## src/rtl/traffic_phase_ctrl.sv

```systemverilog
// traffic_phase_ctrl: sequences N_CH approaches through GREEN_i / AMBER_i phases.
// Each phase runs for a number of ticks taken from a writable timing table.
// The table is chosen from the vehicle sensors at each green entry.
// Latched pedestrian requests clip the current green down to GREEN_MIN ticks.
// Optional macro INPUT_SYNC_EN: when defined, SENS and PB each pass through a
// 2-flop synchronizer, so their effects lag by two cycles.
module traffic_phase_ctrl #(
  parameter int N_CH      = 3,
  parameter int TIME_W    = 8,
  parameter int TICK_DIV  = 48000000,
  parameter int DEF_TIME  = 17,
  parameter int GREEN_MIN = 5,
  localparam int TW       = $clog2(N_CH + 1),
  localparam int PW       = $clog2(2 * N_CH)
) (
  input  logic              CLK,
  input  logic              RST,
  input  logic [N_CH-1:0]   SENS,
  input  logic [N_CH-1:0]   PB,
  input  logic              CFG_WE,
  input  logic [TW-1:0]     CFG_TBL,
  input  logic [PW-1:0]     CFG_PHASE,
  input  logic [TIME_W-1:0] CFG_DATA,
  output logic [N_CH-1:0]   GRN,
  output logic [N_CH-1:0]   AMB,
  output logic [N_CH-1:0]   RED,
  output logic [N_CH-1:0]   CS,
  output logic [PW-1:0]     PHASE,
  output logic [TW-1:0]     TABLE,
  output logic [N_CH-1:0]   REQ
);

  // The phase index is {approach, colour}, so PHASE = 2*approach + colour.
  localparam int CW    = PW - 1;
  localparam int NT    = N_CH + 1;
  localparam int NP    = 2 * N_CH;
  localparam int PSC_W = (TICK_DIV > 1) ? $clog2(TICK_DIV) : 1;

  typedef enum logic [0:0] {
    ST_GREEN = 1'b0,
    ST_AMBER = 1'b1
  } color_t;

  color_t            color_r;
  color_t            color_nxt_s;
  logic [CW-1:0]     ch_r;
  logic [CW-1:0]     ch_nxt_s;
  logic [PSC_W-1:0]  psc_r;
  logic [PSC_W-1:0]  psc_nxt_s;
  logic [TIME_W-1:0] timer_r;
  logic [TIME_W-1:0] timer_nxt_s;
  logic [TW-1:0]     table_r;
  logic [TW-1:0]     table_nxt_s;
  logic [N_CH-1:0]   req_r;
  logic [N_CH-1:0]   req_nxt_s;
  logic [N_CH-1:0]   grn_r;
  logic [N_CH-1:0]   amb_r;
  logic [N_CH-1:0]   red_r;
  logic [N_CH-1:0]   cs_r;
  logic [N_CH-1:0]   grn_nxt_s;
  logic [N_CH-1:0]   amb_nxt_s;
  logic [N_CH-1:0]   cs_nxt_s;
  logic [TIME_W-1:0] tbl_r [NT][NP];

  logic [N_CH-1:0]   sens_s;
  logic [N_CH-1:0]   pb_s;
  logic [N_CH-1:0]   own_s;
  logic [TW-1:0]     sens_sel_s;
  logic [PW-1:0]     phase_nxt_s;
  logic [TIME_W-1:0] ld_raw_s;
  logic [TIME_W-1:0] ld_s;
  logic              tick_s;
  logic              advance_s;
  logic              enter_green_s;
  logic              clip_s;
  logic              cfg_ok_s;

`ifdef INPUT_SYNC_EN
  logic [N_CH-1:0] sens_meta_r;
  logic [N_CH-1:0] sens_sync_r;
  logic [N_CH-1:0] pb_meta_r;
  logic [N_CH-1:0] pb_sync_r;

  // two-flop synchronizers for the asynchronous sensor and button inputs
  always_ff @(posedge CLK) begin
    if (RST) begin
      sens_meta_r <= {N_CH{1'b0}};
      sens_sync_r <= {N_CH{1'b0}};
      pb_meta_r   <= {N_CH{1'b0}};
      pb_sync_r   <= {N_CH{1'b0}};
    end else begin
      sens_meta_r <= SENS;
      sens_sync_r <= sens_meta_r;
      pb_meta_r   <= PB;
      pb_sync_r   <= pb_meta_r;
    end
  end

  assign sens_s = sens_sync_r;
  assign pb_s   = pb_sync_r;
`else
  assign sens_s = SENS;
  assign pb_s   = PB;
`endif

  // table choice from sensors: a single active sensor k selects table k+1
  always_comb begin
    sens_sel_s = {TW{1'b0}};
    for (int k = 0; k < N_CH; k++) begin
      if (sens_s == (N_CH'(1) << k)) begin
        sens_sel_s = TW'(k + 1);
      end else begin
        sens_sel_s = sens_sel_s;
      end
    end
  end

  // tick, phase-expiry, pedestrian clip and config-address qualification
  always_comb begin
    tick_s    = (psc_r == PSC_W'(TICK_DIV - 1));
    advance_s = tick_s && (timer_r <= TIME_W'(1));
    own_s     = N_CH'(1) << ch_r;
    clip_s    = (color_r == ST_GREEN) && ((req_r & ~own_s) != {N_CH{1'b0}}) &&
                (timer_r > TIME_W'(GREEN_MIN));
    cfg_ok_s  = CFG_WE && (int'(CFG_TBL) <= N_CH) && (int'(CFG_PHASE) < NP);
  end

  // phase FSM next state: GREEN_i -> AMBER_i -> GREEN_(i+1 mod N_CH)
  always_comb begin
    color_nxt_s = color_r;
    ch_nxt_s    = ch_r;
    if (advance_s) begin
      case (color_r)
        ST_GREEN: begin
          color_nxt_s = ST_AMBER;
          ch_nxt_s    = ch_r;
        end
        ST_AMBER: begin
          color_nxt_s = ST_GREEN;
          ch_nxt_s    = (ch_r == CW'(N_CH - 1)) ? {CW{1'b0}} : ch_r + CW'(1);
        end
        default: begin
          color_nxt_s = ST_GREEN;
          ch_nxt_s    = {CW{1'b0}};
        end
      endcase
    end else begin
      color_nxt_s = color_r;
      ch_nxt_s    = ch_r;
    end
    enter_green_s = advance_s && (color_nxt_s == ST_GREEN);
    phase_nxt_s   = {ch_nxt_s, color_nxt_s};
  end

  // timer, prescaler, table register and request latch next values
  always_comb begin
    table_nxt_s = enter_green_s ? sens_sel_s : table_r;
    // reads the pre-write table contents, so a same-cycle write is not seen
    ld_raw_s    = tbl_r[table_nxt_s][phase_nxt_s];
    ld_s        = (ld_raw_s == {TIME_W{1'b0}}) ? TIME_W'(1) : ld_raw_s;

    if (advance_s) begin
      timer_nxt_s = ld_s;
    end else if (clip_s) begin
      timer_nxt_s = TIME_W'(GREEN_MIN);
    end else if (tick_s) begin
      timer_nxt_s = timer_r - TIME_W'(1);
    end else begin
      timer_nxt_s = timer_r;
    end

    if (advance_s || tick_s) begin
      psc_nxt_s = {PSC_W{1'b0}};
    end else begin
      psc_nxt_s = psc_r + PSC_W'(1);
    end

    req_nxt_s = req_r | pb_s;
    if (enter_green_s) begin
      // the clear for the approach going green wins over a new press
      req_nxt_s = req_nxt_s & ~(N_CH'(1) << ch_nxt_s);
    end else begin
      req_nxt_s = req_nxt_s;
    end
  end

  // lamp and colour-change pulse values for the next cycle
  always_comb begin
    grn_nxt_s = {N_CH{1'b0}};
    amb_nxt_s = {N_CH{1'b0}};
    cs_nxt_s  = {N_CH{1'b0}};
    case (color_nxt_s)
      ST_GREEN: grn_nxt_s = N_CH'(1) << ch_nxt_s;
      ST_AMBER: amb_nxt_s = N_CH'(1) << ch_nxt_s;
      default:  grn_nxt_s = N_CH'(1);
    endcase
    if (advance_s) begin
      if (color_r == ST_GREEN) begin
        cs_nxt_s = own_s;
      end else begin
        cs_nxt_s = own_s | (N_CH'(1) << ch_nxt_s);
      end
    end else begin
      cs_nxt_s = {N_CH{1'b0}};
    end
  end

  // phase FSM state register
  always_ff @(posedge CLK) begin
    if (RST) begin
      color_r <= ST_GREEN;
      ch_r    <= {CW{1'b0}};
    end else begin
      color_r <= color_nxt_s;
      ch_r    <= ch_nxt_s;
    end
  end

  // timing state, request latch and registered lamp outputs
  always_ff @(posedge CLK) begin
    if (RST) begin
      psc_r   <= {PSC_W{1'b0}};
      timer_r <= TIME_W'(DEF_TIME);
      table_r <= {TW{1'b0}};
      req_r   <= {N_CH{1'b0}};
      grn_r   <= N_CH'(1);
      amb_r   <= {N_CH{1'b0}};
      red_r   <= ~N_CH'(1);
      cs_r    <= {N_CH{1'b0}};
    end else begin
      psc_r   <= psc_nxt_s;
      timer_r <= timer_nxt_s;
      table_r <= table_nxt_s;
      req_r   <= req_nxt_s;
      grn_r   <= grn_nxt_s;
      amb_r   <= amb_nxt_s;
      red_r   <= ~(grn_nxt_s | amb_nxt_s);
      cs_r    <= cs_nxt_s;
    end
  end

  // timing table storage; writes are held off during reset
  always_ff @(posedge CLK) begin
    if (RST) begin
      for (int t = 0; t < NT; t++) begin
        for (int p = 0; p < NP; p++) begin
          tbl_r[t][p] <= TIME_W'(DEF_TIME);
        end
      end
    end else if (cfg_ok_s) begin
      tbl_r[CFG_TBL][CFG_PHASE] <= CFG_DATA;
    end
  end

  assign PHASE = {ch_r, color_r};
  assign TABLE = table_r;
  assign GRN   = grn_r;
  assign AMB   = amb_r;
  assign RED   = red_r;
  assign CS    = cs_r;
  assign REQ   = req_r;

endmodule
```

## config.mk

```make
export PLATFORM = ihp-sg13g2
export DESIGN_NAME = traffic_phase_ctrl
export DESIGN_NICKNAME = d
export VERILOG_FILES = /design/src/rtl/traffic_phase_ctrl.sv
export SDC_FILE = /design/constraint.sdc
export NUM_CORES = 1
export LEC_CHECK = 0
export BUFFER_PORTS_ARGS = -buffer_cell sg13g2_buf_1
export CORE_MARGIN = 17
export CORE_UTILIZATION = 61
export DETAILED_ROUTE_END_ITERATION = 6
export GPL_TIMING_DRIVEN = 0
export HOLD_SLACK_MARGIN = 0.1
export PLACE_DENSITY = 0.82
export REMOVE_ABC_BUFFERS = 1
export SYNTH_ARGS = -nofsm -noshare
export SYNTH_HDL_FRONTEND = slang
export SYNTH_SLANG_ARGS = --single-unit
```

## constraint.sdc

```tcl
create_clock -name CLK -period 3 [get_ports CLK]
set_input_delay 0.15 -clock CLK [delete_from_list [all_inputs] [get_ports CLK]]
set_output_delay 0.15 -clock CLK [all_outputs]
set_load 0.03 [all_outputs]
```

# Word level (Yosys, flattened, before mapping)
# Memories as Yosys holds them, arrays and structs flattened.
# Cells that the tools add are included.
# Widths: inputs -> output; s select.
totals:
  regBits: 54
  ram_bits: 192
  input_bits: 22
  output_inout_bits: 20
  wordCells: 83
  memories: 1
memory_table:
  columns: ["memory", "words", "word_bits", "rd", "rd_clocked_by_memory_dff", "write_ports", "line_no", "text"]
  rows:
  - ["tbl_r", 4, 48, 1, 0, 4, "63", "logic [TIME_W-1:0] tbl_r [NT][NP];"]
op_classes:
  add_sub_neg: 3
  magnitude_cmp: 6
  n_eq_ne: 5
  shifts: 2
  n_mux: 30
  bitwise: 13
  n_reduce_logical: 13
ops:
  columns: ["op", "n"]
  rows:
  - ["$mux 48", 3]
  - ["$mux 8", 7]
  - ["$reduce_or 48->1", 1]
  - ["$add 26x1->26 const B", 1]
  - ["$eq 26x26->1 const B", 1]
  - ["$bmux 8 s3", 1]
  - ["$demux 8 s3", 1]
  - ["$mux 2", 6]
  - ["$mux 3", 4]
  - ["$not 3->3", 3]
  - ["$or 3x3->3", 3]
  - ["$ge 4x4->1 const B", 2]
  - ["$gt 8x3->1 const B", 1]
  - ["$le 8x1->1 const B", 1]
  - ["$logic_not 8->1", 1]
  - ["$not 3->4", 2]
  - ["$sub 8x1->8 const B", 1]
  - ["$and 3x3->3", 2]
  - ["$logic_and 1x1->1", 6]
  - ["$mux 1", 6]
  - ["$reduce_bool 3->1", 2]
  - ["$shl 1x2->3 const A", 2]
  - ["$lt 4x1->1 const B", 1]
  - ["$pmux 2 s2", 1]
  - ["other kinds (10)", 13]

# Longest topological paths before layout
# Gate-level depths: netlist (run 1).
# An unclocked memory read counts as a cell.
depth:
  word_depth: 13
  depth_mapped: 16
  depth_no_buf: 11

# Least setup slack after synthesis (run 1)
# No wires, ideal clock.
synth_path:
  kind: "register to register"
  startpoint: "register psc_r[0]"
  endpoint: "register timer_r[0]"
  setup_time_ns: 0.129
  arrival_time_ns: 2.090
  required_ns: 2.871
  path_slack_ns: 0.781
  stages_incl_launch_ff: 16
  path_buffers: 5
  synth_period_minus_slack_ns: 2.219
  cell_sequence: "dfrbpq_1 > buf_8 > nand4_1 > nor4_2 > nand4_1 > buf_2 > a21oi_1 > buf_2 > buf_4 > buf_2 > mux2_1 > a22oi_1 > nand4_1 > nor3_1 > nand4_1 > a22oi_1"
synth_via:
  elab_chain_cells: 13
  word_cells_on_any_way: 16
  cone_classes: "1 x eq/ne; 8 x mux; 2 x bitwise; 4 x reduce/logical; 1 x memory"
synth_lines:
  columns: ["element", "line_no", "text"]
  rows:
  - ["start, declared", "48", "logic [PSC_W-1:0] psc_r;"]
  - ["start signal, assigned", "222", "psc_r <= {PSC_W{1'b0}};"]
  - ["start signal, assigned", "231", "psc_r <= psc_nxt_s;"]
  - ["$eq 26x26->1 *", "120", "tick_s = (psc_r == PSC_W'(TICK_DIV - 1));"]
  - ["$logic_and 1x1->1", "121", "advance_s = tick_s && (timer_r <= TIME_W'(1));"]
  - ["$mux 1", "132", "if (advance_s) begin"]
  - ["$not 1->1", "151", "enter_green_s = advance_s && (color_nxt_s == ST_GREEN);"]
  - ["$logic_and 1x1->1", "151", null]
  - ["$mux 2", "157", "table_nxt_s = enter_green_s ? sens_sel_s : table_r;"]
  - ["$mem_v2 4x48", null, null]
  - ["$bmux 8 s3", "159", "ld_raw_s = tbl_r[table_nxt_s][phase_nxt_s];"]
  - ["$mux 8 (not written as such) (2 in series)", "159", null]
  - ["$logic_not 8->1", "160", "ld_s = (ld_raw_s == {TIME_W{1'b0}}) ? TIME_W'(1) : ld_raw_s;"]
  - ["$mux 8", "160", null]
  - ["$mux 8", "162", "if (advance_s) begin"]
  - ["end signal, assigned", "223", "timer_r <= TIME_W'(DEF_TIME);"]
  - ["end signal, assigned", "232", "timer_r <= timer_nxt_s;"]
  - ["end, declared", "50", "logic [TIME_W-1:0] timer_r;"]
# Every way passes the cells marked *; elsewhere a longest branch is shown, timed or not. The select of a mux whose other input is x is not followed.
# A chain may end at the register's enable or synchronous reset.

# Final worst setup path (run 1)
layout_path:
  startpoint: "register psc_r[2]"
  endpoint: "register timer_r[0]"
# The elaborated chain is that of the path after synthesis.

==> results of run 1 <==
==> cells in the final DEF, fill, tap and decap left out, types with 3 or more instances in the layout <==
| master | instances |
|---|---|
| and4_1 | 7 |
| nor4_2 | 3 |
| inv_1 | 18 |
| buf_1 | 203 |
| and3_1 | 4 |
| nor2_1 | 87 |
| a22oi_1 | 30 |
| or4_1 | 3 |
| nand3_1 | 28 |
| xnor2_1 | 18 |
| xor2_1 | 12 |
| buf_16 | 32 |
| dlygate4sd3_1 | 4 |
| mux4_1 | 11 |
| nor4_1 | 10 |
| a221oi_1 | 6 |
| nor2b_1 | 11 |
| and2_1 | 19 |
| or3_1 | 3 |
| buf_8 | 9 |
| nand2b_1 | 9 |
| buf_2 | 9 |
| nand2_1 | 336 |
| tiehi | 246 |
| mux2_1 | 67 |
| a21oi_1 | 70 |
| nand4_1 | 21 |
| nor3_1 | 68 |
| a21o_1 | 10 |
| buf_4 | 5 |
| dfrbpq_1 | 246 |
| or2_1 | 5 |
| o21ai_1 | 158 |
==> per-layer routing <==
metal / track usage / vias to the layer above / part of all wire
Metal1: - / 5462 / -
Metal2: 0.337 / 5290 / 0.49
Metal3: 0.198 / 620 / 0.43
Metal4: 0.00540 / 18 / 0.083
Metal5: 0 / - / 0.0022
==> worst max-delay path: cells and delay by family (launching register included) <==
kind | cells | cell delay [ns]
flops | 1 | 0.22
compound gates | 1 | 0.10
mux | 2 | 0.42
simple gates | 8 | 1.30
buf+inv | 4 | 0.65
==> worst paths after layout <==
path                start  cells past startpoint           end
max              psc_r[2]                     15    timer_r[0]
min           CFG_DATA[0]                      3  tbl_r[2][32]
max reg2reg      psc_r[2]                     15    timer_r[0]
min reg2reg  tbl_r[2][19]                      2  tbl_r[2][19]
==> flip-flops by register name, indices dropped and copies added (netlist names) <==
register  cells
tbl_r       192
GRN           3
RED           3
color_r       1
ch_r          2
TABLE         2
timer_r       8
AMB           3
psc_r        26
REQ           3
CS            3
==> metrics by stage <==
stage | instance area [um2] | instances | power (mW)
after floorplan | 23700 | 1511 | 4.54
after global placement | 23900 | 1552 | 4.61
after detailed placement | 25100 | 1714 | 4.64
after CTS | 26900 | 1768 | 7.35
after global routing | 27000 | 1774 | 7.50
final | 27000 | 1774 | 7.37
==> area by class of cell <==
type                       instances  area, um2  area share
clock buffer                      41       1660      0.0616
clock inverter                     1       7.26    0.000269
inverter                          18       98.0     0.00362
multi-input combinational       1001       9730       0.360
sequential                       246      12100       0.446
tie                              246       1790      0.0661
timing repair buffer             221       1690      0.0626
==> power groups by stage <==
stage	sequential [mW]	combinational (mW)	clock, mW
floorplan	4.43	0.106	0
global placement	4.43	0.174	0
detailed placement	4.43	0.210	0
CTS	4.40	0.215	2.74
global route	4.40	0.248	2.86
finish	4.40	0.224	2.75
==> logic make-up (layout without fill, tap and decap cells) <==
family | after synthesis | after routing | share of synthesized area
AO/OA/AOI/OAI | 275 | 275 | 0.115
XOR/XNOR | 30 | 30 | 0.0191
buffers and inverters | 139 | 281 | 0.0462
flip-flops | 246 | 246 | 0.528
multiplexers | 79 | 79 | 0.0724
other | 1 | 246 | 0.000318
AND/OR/NAND/NOR | 617 | 617 | 0.219
==> timing repair <==
item | CTS | global route
hold endpoints to repair | 4 | 0
gates resized for setup | 6 | 9
hold buffers | 4 | 0
setup buffers | 9 | 6
pin swaps | 4 | 5
endpoints found under the setup margin | 8 | 4
==> results.yml, run 1 <==
route:
  route.detailed.drc: 0
  vias: 11390
  wl_per_cell_um: 29.1
  routed_wl_um: 51700
  wl_metal2_um: 25100
  viasPerCell: 6.42
  firstDrtPassIters: 5
  wl_metal3_um: 22200
  ant_nets: 0
  drtIter0Drc: 854
  routed-wl-metal4_um: 4280
clocking:
  clk_pin_slew_ns: 0.03
  clock_path_buffers: 3
  clock-sinks: 246
  numCtsBuffers: 40
  cts_root_buffer: "buf_8"
  cts_tree: "built"
  insertion_delay_ns: 0.30
  cts_htree_levels: 3
global_routing:
  grt_use_total: 0.131
  antenna_found_initial: 0
  grt_pass1_vias: 10860
  grt_pass1_wl_um: 78300
  grt_overflow_total: 0
  grt_max_degree: 9
power_and_ir_drop:
  p_per_area_mw_per_mm2: 273
  p_int_mw: 6.21
  p_sw_mw: 1.16
  ir_drop_uv: 4850
  leakage_nw: 735
  power.share.switching: 0.158
  p_clk_frac: 0.373
  p_comb_frac: 0.030
  power_frac_seq: 0.597
sta:
  finClkSkew_ns: 0.00601
  final_max_slew_viol_count: 0
  drv_fanout: 0
  relSlewSlack: 0.793
  fin_crit_sh: 0.938
  fin_crit_ns: 2.82
  timing_hold_violations_final: 0
  setup_slack_ns: 0.185
  clock.fmax_ghz: 0.355
  holdWs_ns: 0.181
  worst-slew-pin-transition_ns: 0.519
  fin_setup_tns_ns: 0
  finalSetupViolCount: 0
  rsz0062_at_grt: "no"
critical_path:
  crit_chain: "nand4_1 -> buf_2 -> nor4_2 -> nand4_1 -> buf_1 -> mux2_2 -> buf_1 -> buf_2 -> mux2_1 -> nand3_1 -> nand4_1 -> or3_1 -> nor3_1 -> nand4_1 -> a22oi_1"
  cp_common_cell: "nand4_1"
  max_stage_delay_ns: 0.23
  cp_max_fo: 8
  worstPathArrival_ns: 2.98
  cpMaxStageDelayCell: "mux2_2"
  cp.required_ns: 3.16
  end_kind: "flop"
  start_kind: "flop"
  worstSetupPathType: "flop to flop"
  timing.reg2reg.setup_slack_ns: 0.18
place:
  portBuffers: 41
  gp_congestion: 0.459
  hpwl_um: 39900
  dpl_worst_slack_ns: -0.736
cells_and_area:
  final_util: 0.741
  layout-drive-gt1-share: 0.0355
  syn_to_final_growth_pct: 18.4
  n_fill_cell: 1621
  final_nets: 1796
  diodes: 0
synthesis:
  ys_types: 33
  synth.most_common_cell: "nand2_1"
  syn_area_mm2: 0.0228
  yosysWarnings: 1
  ys_ff_latch: 246
  synth_common_cells: "nand2_1 (336), dfrbpq_1 (246), o21ai_1 (158)"
  yosys.area.top_type: "dfrbpq_1"
  synthFlopType: "dfrbpq_1"
  ys_seq_area_frac: 0.528
  syn_area_per_cell_um2: 16.5
  synth_top_cell_area_share: 0.528
  synthTopCellsByArea: "dfrbpq_1 (53%), nand2_1 (11%), o21ai_1 (6.3%)"
  syn_inst: 1387
min_path:
  hp-class: "input pin to flop"
die:
  design.core.area_mm2: 0.0365
  io_pins: 42
  chipWidth_um: 227
  rows: 50
  initial_utilization: 0.626
  die_h_um: 227
  design.die.area_mm2: 0.0517
  tapCellCount: 0
run:
  maxCapViolCount: 0
run_status:
  status: "completed"
Power figures use the tool's default switching activity.
==> run 2: changes to the inputs <==
Settings changed: CELL_PAD_IN_SITES_DETAIL_PLACEMENT set to 0, CELL_PAD_IN_SITES_GLOBAL_PLACEMENT set to 1, CORE_UTILIZATION 61 to 50, PLACE_DENSITY 0.82 to not set, PLACE_DENSITY_LB_ADDON set to 0.1.
==> run 2 against run 1 <==
Clock skew is essentially flat. Register-to-register slack got worse by 0.02 ns. Clock-buffer cell count did not move. Sequential cell count unchanged. Sequential share of layout area decreased by 0.096 points. Maximum frequency fell by 0.75%. Final cell count down 0.11%. Critical path depth up 2. Utilization decreased by 14 points. Wire length increased by 3.5%. Global-route usage down 1.7 points.
==> results.yml, run 2 (synthesis gave the netlist of run 1 again) <==
sta:
  final_max_slew_viol_count: 0
  worst-slew-pin-transition_ns: 0.526
  fin_crit_ns: 2.84
  clock.fmax_ghz: 0.353
  relSlewSlack: 0.790
  fin_crit_sh: 0.946
  finClkSkew_ns: 0.00614
  drv_fanout: 0
  timing_hold_violations_final: 0
  finalSetupViolCount: 0
run:
  maxCapViolCount: 0
critical_path:
  reg2reg_to: "timer_r[0]"
  worstPathArrival_ns: 3.00
  end_kind: "flop"
  reg2reg_depth: 17
  timing.reg2reg.setup_slack_ns: 0.16
  cp_max_fo: 8
  cp.required_ns: 3.16
  worstSetupPathType: "flop to flop"
  start_kind: "flop"
  reg2reg_from: "psc_r[13]"
die:
  design.die.area_mm2: 0.0613
  chipWidth_um: 248
  io_pins: 42
  design.core.area_mm2: 0.0451
  rows: 56
  initial_utilization: 0.506
  die_h_um: 248
  tapCellCount: 0
global_routing:
  antenna_found_initial: 0
  grt_pass1_vias: 10630
  grt_use_total: 0.114
  grt_pass1_wl_um: 79400
  grt_overflow_total: 0
  grt_max_degree: 9
clocking:
  cts_root_buffer: "buf_8"
  clk_pin_slew_ns: 0.03
  numCtsBuffers: 40
  clock_path_buffers: 3
  cts_htree_levels: 3
  clock-sinks: 246
  insertion_delay_ns: 0.29
  cts_tree: "built"
route:
  ant_nets: 0
  viasPerCell: 6.07
  wl_metal2_um: 27800
  firstDrtPassIters: 5
  wl_metal3_um: 24200
  drtIter0Drc: 640
  vias: 10759
  route.detailed.drc: 0
  routed-wl-metal4_um: 1400
  routed_wl_um: 53500
  wl_per_cell_um: 30.2
cells_and_area:
  syn_to_final_growth_pct: 18.7
  final_util: 0.600
  diodes: 0
  multi_input_area_mm2: 0.00975
  largest_register_ff_count: 192
  layout-drive-gt1-share: 0.0401
  final-seq-area_mm2: 0.0121
  largest_register: "tbl_r"
  final_nets: 1794
  final_common_cell: "nand2_1"
  reg_top3: "tbl_r: 192 flops, psc_r: 26 flops, timer_r: 8 flops"
  mostFrequentLayoutCells: "nand2_1 (336), dfrbpq_1 (246), tiehi (246), buf_1 (194), o21ai_1 (158)"
  n_fill_cell: 2402
power_and_ir_drop:
  finalPower_mw: 7.38
  power_frac_seq: 0.596
  p_per_area_mw_per_mm2: 273
  p_sw_mw: 1.17
  p_comb_frac: 0.031
  p_int_mw: 6.21
  ir_drop_uv: 8510
  leakage_nw: 1250
  power.share.switching: 0.159
  p_clk_frac: 0.374
run_status:
  status: "completed"
min_path:
  whs_path_depth: 3
  hold_path_startpoint: "CFG_DATA[2]"
  min_to: "tbl_r[3][34]"
  hp-class: "input pin to flop"
place:
  gp_congestion: 0.451
  portBuffers: 41
  hpwl_um: 40800
-- run 2: worst max-delay path by stage --
stage	start	end	slack, ns	cells after the start
floorplan	psc_r[1]	timer_r[0]	-1.23	11
CTS	color_r	timer_r[0]	0.003	18
finish	psc_r[13]	timer_r[0]	0.16	17
detailed placement	psc_r[0]	timer_r[0]	-0.74	14
global placement	psc_r[0]	timer_r[0]	-3.43	11
global route	psc_r[13]	timer_r[0]	-0.002	17
-- run 2: layout make-up --
class	instances	area share
clock buffer	41	0.0614
clock inverter	1	0.000268
inverter	18	0.00362
multi-input combinational	1001	0.360
sequential	246	0.445
tie	246	0.0659
timing repair buffer	219	0.0641
-- run 2: what timing repair did --
action,in CTS,in global routing
endpoints found under the setup margin,8,7
pin swaps,6,6
gates resized for setup,10,15
setup buffers,13,3
endpoints found under the hold margin,4,0
hold buffers,4,0
cloned,0,0
-- run 2: power by group through the flow --
stage | registers (mW) | logic, mW | clock network [mW]
finish | 4.40 | 0.226 | 2.76
global route | 4.40 | 0.250 | 2.88
global placement | 4.43 | 0.182 | 0
floorplan | 4.43 | 0.106 | 0
detailed placement | 4.43 | 0.215 | 0
CTS | 4.40 | 0.219 | 2.76
-- run 2: worst max-delay path: stages (launching register included) --
cell	delay, ns
dfrbpq_1	0.22
nand4_1	0.21
buf_1	0.15
nor4_2	0.16
and4_1	0.20
buf_1	0.16
buf_2	0.18
xnor2_1	0.13
buf_2	0.14
nor4_2	0.06
buf_2	0.13
buf_1	0.12
nand2_1	0.05
nand4_1	0.21
or3_1	0.22
nor3_1	0.13
nand4_1	0.14
a22oi_1	0.10
-- run 2: metal layers --
layer | vias to the layer above | GRT usage | part of all wire
Metal5 | - | 0 | 0.00077
Metal4 | 4 | 0 | 0.026
Metal3 | 240 | 0.184 | 0.45
Metal2 | 5046 | 0.282 | 0.52
Metal1 | 5469 | - | -
-- run 2: stage by stage --
stage / worst slack [ns] / hold WS (ns) / setup TNS, ns / cells / instance area [um2]
floorplan: -1.23 / 0.203 / -8.88 / 1511 / 23700
global placement: -3.43 / 0.281 / -336.98 / 1552 / 23900
detailed placement: -0.741 / 0.277 / -3.55 / 1710 / 25100
CTS: 0.00273 / 0.140 / 0 / 1769 / 27000
global route: -0.00205 / 0.150 / -0.00205 / 1772 / 27100
finish: 0.163 / 0.167 / 0 / 1772 / 27100
==> run 3: changes to the inputs <==
Settings changed: ABC_AREA set to 1, ABC_CLOCK_PERIOD_IN_PS set to 3000, CORE_UTILIZATION 50 to 49.
==> run 3 against run 2 <==
Global-route usage up 0.062 points. Wire length down 0.68%. Critical path type unchanged. Die area up 0.13%. Combinational power up 10%. Register-to-register slack worse by 0.02 ns. Via count up 1.1%. Sequential power about the same. Sequential cell count unchanged.
==> results.yml, run 3 <==
cells_and_area:
  largest_register: "tbl_r"
  layout-drive-gt1-share: 0.0687
  n_fill_cell: 2484
  diodes: 0
  final_nets: 1871
  syn_to_final_growth_pct: 19.2
  fin_area_mm2: 0.0267
  mostFrequentLayoutCells: "nand2_1 (313), tiehi (246), dfrbpq_1 (244), o21ai_1 (173), inv_1 (135)"
  largest_register_ff_count: 192
  final_common_cell: "nand2_1"
  reg_top3: "tbl_r: 192 flops, psc_r: 26 flops, timer_r: 8 flops"
  fin_cells: 1849
power_and_ir_drop:
  p_per_area_mw_per_mm2: 277
  finalPower_mw: 7.40
  leakage_nw: 1270
  ir_drop_uv: 6200
sta:
  setup_slack_ns: 0.146
  drv_fanout: 0
  final_max_slew_viol_count: 0
  timing_hold_violations_final: 0
  relSlewSlack: 0.790
  finalSetupViolCount: 0
  fin_crit_ns: 2.85
  worst-slew-pin-transition_ns: 0.527
  finClkSkew_ns: 0.00717
  clock.fmax_ghz: 0.350
  fin_crit_sh: 0.951
place:
  dp.cells: 1790
  dpl_worst_slack_ns: -1.33
  gp_congestion: 0.450
  portBuffers: 41
  hpwl_um: 40000
  placed_cell_area_mm2: 0.0245
clocking:
  clk_pin_slew_ns: 0.03
  cts_tree: "built"
  numCtsBuffers: 40
  insertion_delay_ns: 0.30
  clock-sinks: 246
  cts_htree_levels: 3
  cts_root_buffer: "buf_8"
  clock_path_buffers: 3
synthesis:
  synth_top_cell_area_share: 0.538
  ys_seq_area_frac: 0.538
  yosys.area.top_type: "dfrbpq_1"
  syn_inst: 1471
  ys_types: 29
  yosysWarnings: 1
  synthFlopType: "dfrbpq_1"
  synth.most_common_cell: "nand2_1"
  synthTopCellsByArea: "dfrbpq_1 (54%), nand2_1 (10%), o21ai_1 (7.0%)"
  synth_common_cells: "nand2_1 (323), dfrbpq_1 (246), o21ai_1 (173)"
  syn_area_mm2: 0.0224
  ys_ff_latch: 246
  syn_area_per_cell_um2: 15.2
die:
  die_h_um: 248
  chipWidth_um: 248
  tapCellCount: 0
  design.die.area_mm2: 0.0614
  initial_utilization: 0.497
  design.core.area_mm2: 0.0451
  rows: 56
  io_pins: 42
critical_path:
  cp_max_fo: 8
  end_kind: "flop"
  cpMaxStageDelayCell: "nand4_1"
  cp.buffers_inverters: 10
  worstPathArrival_ns: 3.03
  cp_common_cell: "nand2_1"
  start_kind: "flop"
  cp.required_ns: 3.17
  crit_family: "simple AND/OR/NAND/NOR gates"
  reg2reg_depth: 27
  timing.reg2reg.setup_slack_ns: 0.15
  worstSetupPathType: "flop to flop"
  max_stage_delay_ns: 0.23
  reg2reg_to: "timer_r[0]"
  reg2reg_from: "timer_r[6]"
min_path:
  min_to: "AMB[1]"
  hold_path_startpoint: "RST"
  whs_path_depth: 3
  hp-class: "input pin to flop"
route:
  routed_wl_um: 53100
  ant_nets: 0
  wl_per_cell_um: 28.7
  viasPerCell: 5.89
  firstDrtPassIters: 4
  vias: 10882
  route.detailed.drc: 0
  drtIter0Drc: 702
global_routing:
  grt_use_total: 0.115
  antenna_found_initial: 0
  grt_pass1_wl_um: 80100
  grt_pass1_vias: 10802
  grt_overflow_total: 0
  grt_max_degree: 9
run_status:
  status: "completed"
run:
  maxCapViolCount: 0
==> run 3: worst max-delay path by stage <==
stage	start	to	slack (ns)	depth (start not counted)
final	timer_r[6]	timer_r[0]	0.15	27
after global routing	psc_r[0]	timer_r[0]	-0.02	29
after CTS	psc_r[0]	timer_r[0]	0.01	28
after detailed placement	psc_r[0]	timer_r[0]	-1.33	29
after global placement	psc_r[0]	timer_r[0]	-6.81	18
after floorplan	psc_r[0]	timer_r[0]	-2.02	18
==> run 3: cell type report <==
| cell class | count | area, um2 | share of cell area |
|---|---|---|---|
| clock inverter | 1 | 7.26 | 0.000272 |
| tie | 246 | 1790 | 0.0668 |
| inverter | 140 | 775 | 0.0290 |
| clock buffer | 41 | 1660 | 0.0623 |
| sequential | 246 | 12100 | 0.451 |
| timing repair buffer | 160 | 1480 | 0.0556 |
| multi-input combinational | 1015 | 8940 | 0.335 |
==> run 3: stage by stage <==
stage	util	hold slack (ns)	TNS (ns)
5_1_grt	0.592	0.116	-0.0212
6_report	0.592	0.141	0
3_3_place_gp	0.527	0.273	-67.97
4_1_cts	0.586	0.118	0
2_1_floorplan	-	0.203	-16.59
3_5_place_dp	0.543	0.279	-9.65
==> run 3: per-layer routing <==
| layer | GRT usage | wire (um) | part of all wire | vias up |
|---|---|---|---|---|
| Metal3 | 0.180 | 23400 | 0.44 | 398 |
| Metal2 | 0.287 | 26700 | 0.50 | 4943 |
| Metal4 | 0.00283 | 3000 | 0.057 | 9 |
| Metal5 | 0 | 77 | 0.0014 | - |
| Metal1 | - | - | - | 5532 |
==> run 3: logic make-up after synthesis <==
| kind of cell | Yosys count | synth area share |
|---|---|---|
| DFF | 246 | 0.538 |
| AOI/OAI and AO/OA | 264 | 0.112 |
| and+or+nand+nor | 743 | 0.278 |
| buffers and inverters | 209 | 0.0665 |
| xor gates and xnor gates | 8 | 0.00518 |
| other | 1 | 0.000324 |
==> run 3: power by group <==
part           switching (mW)  internal, mW
Combinational           0.190        0.0586
Clock                   0.977          1.77
Sequential             0.0142          4.39
==> run 3: tightest hold or removal path, cell delays in order <==
cell    delay [ns]
buf_1         0.05
buf_1         0.14
nor2_1        0.06
==> run 3: repair_timing <==
action,in CTS,in global routing
hold endpoints to repair,3,0
cloned,0,0
setup buffers,6,9
setup endpoints to repair,9,8
gates resized for setup,47,40
pin swaps,4,9
hold buffers,3,0
